### src/rtl/mod_reduct_solinas3.sv
// Pipelined z = a mod MOD for a solinas3 prime MOD = 2**MOD_W - 2**P0 - 2**P1 + 1.
// Define MOD_REDUCT_SOLINAS3_OUT_REG_EN to add an output register on z/out_avail/out_side (+1 latency).
module mod_reduct_solinas3 #(
    parameter int               MOD_W    = 64,
    parameter logic [MOD_W-1:0] MOD      = 64'hFFFF_FBFF_FFE0_0001,
    parameter int               IN_PIPE  = 1,
    parameter int               SIDE_W   = 0,
    parameter logic [1:0]       RST_SIDE = 2'b00
) (
    input  logic                                 clk,
    input  logic                                 a_rst,
    input  logic [2*MOD_W-1:0]                   a,
    input  logic                                 in_avail,
    input  logic [(SIDE_W > 0 ? SIDE_W : 1)-1:0] in_side,
    output logic [MOD_W-1:0]                     z,
    output logic                                 out_avail,
    output logic [(SIDE_W > 0 ? SIDE_W : 1)-1:0] out_side
);

    localparam int SW = (SIDE_W > 0) ? SIDE_W : 1;

    // 2**MOD_W - MOD + 1 must have exactly two set bits: P0 (upper) and P1 (lower).
    function automatic logic [MOD_W:0] mod_gap();
        return {1'b1, {MOD_W{1'b0}}} - {1'b0, MOD} + {{MOD_W{1'b0}}, 1'b1};
    endfunction

    function automatic int top_bit(input int rank);
        logic [MOD_W:0] d;
        int p0;
        int p1;
        d  = mod_gap();
        p0 = -1;
        p1 = -1;
        for (int b = 0; b <= MOD_W; b++) begin
            if (d[b]) begin
                p1 = p0;
                p0 = b;
            end
        end
        return (rank == 0) ? p0 : p1;
    endfunction

    localparam int P0_RAW = top_bit(0);
    localparam int P1_RAW = top_bit(1);
    localparam int P0     = (P0_RAW < 0) ? 0 : P0_RAW;
    localparam int P1     = (P1_RAW < 0) ? 0 : P1_RAW;

    function automatic bit mod_ok();
        logic [MOD_W:0] chk;
        if (P1_RAW < 0) return 1'b0;
        chk     = '0;
        chk[P0] = 1'b1;
        chk[P1] = 1'b1;
        return chk == mod_gap();
    endfunction

    function automatic int fold_w(input int n);
        int w;
        w = 2 * MOD_W;
        for (int i = 0; i < n; i++) begin
            w = ((MOD_W > w - MOD_W + P0 + 1) ? MOD_W : (w - MOD_W + P0 + 1)) + 1;
        end
        return w;
    endfunction

    function automatic int calc_nb_fold();
        int n;
        n = 0;
        for (int i = 0; i < 2 * MOD_W; i++) begin
            if (fold_w(n) > MOD_W + 2) n++;
        end
        return n;
    endfunction

`ifdef MOD_REDUCT_SOLINAS3_OUT_REG_EN
    localparam int OUT_REG = 1;
`else
    localparam int OUT_REG = 0;
`endif

    localparam bit MOD_OK  = mod_ok();
    localparam int NB_FOLD = calc_nb_fold();
    localparam int LAT     = ((IN_PIPE != 0) ? 1 : 0) + NB_FOLD + 1 + OUT_REG;
    localparam int CW      = MOD_W + 3;

    if (!MOD_OK) begin : g_bad_mod
        $fatal(1, "mod_reduct_solinas3: MOD is not 2**MOD_W - 2**P0 - 2**P1 + 1");
    end
    if (P0 > MOD_W - 3) begin : g_bad_p0
        $fatal(1, "mod_reduct_solinas3: P0 too large, folding would not converge");
    end

    logic [2*MOD_W-1:0] fold_in;

    if (IN_PIPE != 0) begin : g_in_reg
        logic [2*MOD_W-1:0] a_d, a_q;
        always_comb a_d = a;
        always_ff @(posedge clk or posedge a_rst) begin
            if (a_rst) a_q <= '0;
            else       a_q <= a_d;
        end
        assign fold_in = a_q;
    end else begin : g_in_comb
        assign fold_in = a;
    end

    // Each stage replaces hi*2**MOD_W by hi*(2**P0 + 2**P1 - 1); the result never goes negative.
    for (genvar i = 0; i < NB_FOLD; i++) begin : g_fold
        localparam int WI = fold_w(i);
        localparam int WO = fold_w(i + 1);
        logic [WI-1:0] x_in;
        logic [WO-1:0] hi_w, lo_w, x_d, x_q;
        if (i == 0) begin : g_src
            assign x_in = fold_in;
        end else begin : g_src
            assign x_in = g_fold[i-1].x_q;
        end
        always_comb begin
            hi_w = WO'(x_in[WI-1:MOD_W]);
            lo_w = WO'(x_in[MOD_W-1:0]);
            x_d  = (hi_w << P0) + (hi_w << P1) + lo_w - hi_w;
        end
        always_ff @(posedge clk or posedge a_rst) begin
            if (a_rst) x_q <= '0;
            else       x_q <= x_d;
        end
    end

    logic [CW-1:0]    corr_x, corr_sub;
    logic [MOD_W-1:0] corr_d, corr_q;

    // Folded value is below 4*2**MOD_W < 5*MOD; subtract the largest k*MOD not above it.
    always_comb begin
        corr_x   = CW'(g_fold[NB_FOLD-1].x_q);
        corr_sub = '0;
        for (int k = 1; k <= 4; k++) begin
            if (corr_x >= CW'(k) * CW'(MOD)) corr_sub = CW'(k) * CW'(MOD);
        end
        corr_d = MOD_W'(corr_x - corr_sub);
    end

    always_ff @(posedge clk or posedge a_rst) begin
        if (a_rst) corr_q <= '0;
        else       corr_q <= corr_d;
    end

    localparam logic [SW-1:0] SIDE_RST = (RST_SIDE == 2'b10) ? {SW{1'b1}} : {SW{1'b0}};

    logic [LAT-1:0] avail_d, avail_q;
    logic [SW-1:0]  side_d [LAT];
    logic [SW-1:0]  side_q [LAT];

    always_comb begin
        avail_d   = {avail_q[LAT-2:0], in_avail};
        side_d[0] = in_side;
        for (int i = 1; i < LAT; i++) side_d[i] = side_q[i-1];
    end

    always_ff @(posedge clk or posedge a_rst) begin
        if (a_rst) begin
            avail_q <= '0;
            for (int i = 0; i < LAT; i++) side_q[i] <= SIDE_RST;
        end else begin
            avail_q <= avail_d;
            side_q  <= side_d;
        end
    end

`ifdef MOD_REDUCT_SOLINAS3_OUT_REG_EN
    logic [MOD_W-1:0] z_d, z_q;
    always_comb z_d = corr_q;
    always_ff @(posedge clk or posedge a_rst) begin
        if (a_rst) z_q <= '0;
        else       z_q <= z_d;
    end
    assign z = z_q;
`else
    assign z = corr_q;
`endif

    assign out_avail = avail_q[LAT-1];
    assign out_side  = side_q[LAT-1];

endmodule

### config.mk
export PLATFORM = asap7
export DESIGN_NAME = mod_reduct_solinas3
export DESIGN_NICKNAME = d
export VERILOG_FILES = /design/src/rtl/mod_reduct_solinas3.sv
export SDC_FILE = /design/constraint.sdc
export NUM_CORES = 2
export LEC_CHECK = 0
export ABC_CLOCK_PERIOD_IN_PS = 5570
export BUFFER_PORTS_ARGS = -buffer_cell BUFx2_ASAP7_75t_R
export CAP_MARGIN = 5
export CORE_MARGIN = 2
export CORE_UTILIZATION = 35
export CORNER = WC
export CTS_CLUSTER_SIZE = 8
export DETAILED_ROUTE_END_ITERATION = 8
export HOLD_SLACK_MARGIN = 6.0
export PLACE_DENSITY = 0.6
export SLEW_MARGIN = 15
export SYNTH_ARGS = -nofsm -noshare
export SYNTH_HDL_FRONTEND = slang
export SYNTH_SLANG_ARGS = --single-unit
### constraint.sdc
# times in ps, capacitances in fF
create_clock -name clk -period 5570 [get_ports clk]
set_input_delay 1114 -clock clk [delete_from_list [all_inputs] [get_ports clk]]
set_output_delay 1114 -clock clk [all_outputs]
set_load 5 [all_outputs]
==> impl_metrics.tcl <==
set metrics [dict create \
    status "complete, no violations" \
    finalSetupViolations 0 \
    clock_sinks 530 \
    ys_seq_area_frac 0.261 \
    syn_inst 5868 \
    drive_above_1_share 0.399 \
    synth.area.top_cells "DFFASRHQNx1 (26%), XNOR2x2 (14%), XOR2x2 (6.0%)" \
    die_area_um2 2590 \
    final_nets 6789 \
    relSlewSlack 0.195 \
    overflow 0 \
    synth.cell_area_um2 771 \
    wl_per_cell_um 2.50 \
    postCtsSetupRepairBufs 0 \
    worst_pin_slew_ps 258 \
    area_delta_synth_final_pct 9.84 \
    slew_viol_final 0 \
    path_max_fanout 66 \
    hold_class "reg2reg" \
    synth_flop_cell "DFFASRHQNx1" \
    cp.arrival_ps 1803 \
    max_freq_ghz 0.606 \
    dp_hpwl_um 14900 \
    dr.pass1.iters 4 \
    grt_pass1_vias 47124 \
    crit_required_ps 5723 \
    portBuffers 197 \
    clkTransAtPathRegs_ps 15 \
    yosys.cell_types.count 51 \
    yosysWarnings 1 \
    grt_pass1_wl_um 26100 \
    cts_tree "built" \
    yosysTopAreaCell "DFFASRHQNx1" \
    start_kind "input pin" \
    rsz0062_at_grt "false" \
    rows 173 \
    hold_ws_ps 57.4 \
    die_w_um 50.9 \
    hold_viol 0 \
    drv_cap 0 \
    die_y_um 50.9 \
    cts_buffers 76 \
    h-tree-depth 3 \
    n_antenna_cell 0 \
    clk_latency_ps 136 \
    cts_resized 0 \
    routed_via_density 7.60 \
    min_period_over_period 0.296 \
    place.gp.congestion 0.600 \
    postRouteWirelength_um 17500 \
    drc 0 \
    ant_nets 0 \
    grt_use_total 0.0784 \
    ys_ff_latch 530 \
    yosys.area.top_type_share 0.261 \
    dr_total_vias 53018 \
    cts_max_path_buffers 3 \
    initial_utilization 0.352 \
    num_io_pins 198 \
    worst_clock_skew_ps 16.7 \
    syn_avg_cell_area_um2 0.131 \
    grt_max_degree 75 \
    ctsHoldBuffers 0 \
    cts-root-buf "BUFx16f" \
    core_um2 2190 \
    crit_type "in2async" \
    drtIter0Drc 1176 \
    cp-end-kind "asynchronous set/reset pin" \
    async_flop_share 1.00 \
    final.setup.tns_ps 0 \
    layout_min_cycle_time_ps 1650 \
]
[Yosys cell counts, drive strengths merged, types with 33 or more instances]
cell type  count
XNOR2        661
NOR2         186
OA211         79
AO22          33
INV          630
AO21         339
AND5          40
DFFASRHQN    530
AND4         140
MAJ          129
OAI21        123
AND2         397
AOI21        103
OR5           48
XOR2         288
NAND2        386
OR2          206
FA           120
OR3          193
OR4           89
NAND3         36
AND3         203
BUF          230
OA21         390
AO32          88
[registers in the layout, summed over array words and instances (netlist names)]
signal and count:
z 64, avail_q 6, fold_in 128, g_fold.x_q 326, out_side 1, side_d 5
[per-stage QoR]
stage | utilization | setup slack, ps | std cells | area [um^2]
after floorplan | - | 1850 | 6398 | 794
after global placement | 0.369 | 3795 | 6859 | 809
after detailed placement | 0.370 | 3788 | 6863 | 809
after CTS | 0.386 | 3933 | 6948 | 844
after global routing | 0.387 | 3864 | 6977 | 847
final | 0.387 | 3920 | 6977 | 847
[kinds of logic (layout without fill, tap and decap cells)]
group | after synthesis | count (layout) | share of synthesized area
buf+inv | 860 | 1006 | 0.0581
other cells | 2 | 532 | 0.000113
compound gates | 1347 | 1347 | 0.199
simple gates | 1931 | 1931 | 0.231
fa+ha+maj | 249 | 249 | 0.0537
flops | 530 | 530 | 0.261
xor+xnor | 949 | 949 | 0.198
[cell type report]
class | count | area [um^2]
Clock inverter | 6 | 2.27
Fill cell | 10354 | 1340
Inverter | 630 | 27.7
Multi-Input combinational cell | 4476 | 525
Sequential cell | 530 | 201
Tap cell | 433 | 12.6
Clock buffer | 79 | 33.1
Tie cell | 532 | 23.3
Timing Repair Buffer | 291 | 21.7
[layer usage]
metal | GRT usage | share of wire | vias to the layer above | wire length, um
M1 | - | - | 20497 | -
M2 | 0.177 | 0.39 | 30074 | 6790
M3 | 0.170 | 0.52 | 2188 | 9070
M4 | 0.0167 | 0.067 | 259 | 1160
M5 | 0.0147 | 0.026 | 0 | 447
M6 | 0 | 0 | 0 | 0
M7 | 0 | 0 | - | 0
[worst max-delay path: stages]
cell and delay, ps:
BUFx2 29, INVx4 69, BUFx5 121, BUFx5 107, BUFx3 128, BUFx3 132
[placed cells by master (no fill, tap or decap), drive strengths merged, types with 140 or more instances in the layout]
cell,n
AND4,140
NAND2,386
OA21,390
AND2,397
DFFASRHQN,530
OR2,206
AO21,339
AND3,203
INV,631
XNOR2,661
XOR2,288
BUF,370
OR3,193
NOR2,186
TIEHI,530
[path summary, 6_finish.rpt]
path	from	to	slack (ps)	depth (start not counted)
max	a_rst	fold_in[1]	3920	6
min	side_d[3]	side_d[2]	57	1
max reg2reg	g_fold[3].x_q[49]	z[62]	4377	19
min reg2reg	side_d[3]	side_d[2]	57	1
max in group clk	z[16]	z[16]	4177	2
min in group asynchronous	a_rst	side_d[2]	1024	2
Power is not shown: default switching activity piles up to over one toggle a cycle in this logic, so the estimate is an artifact.
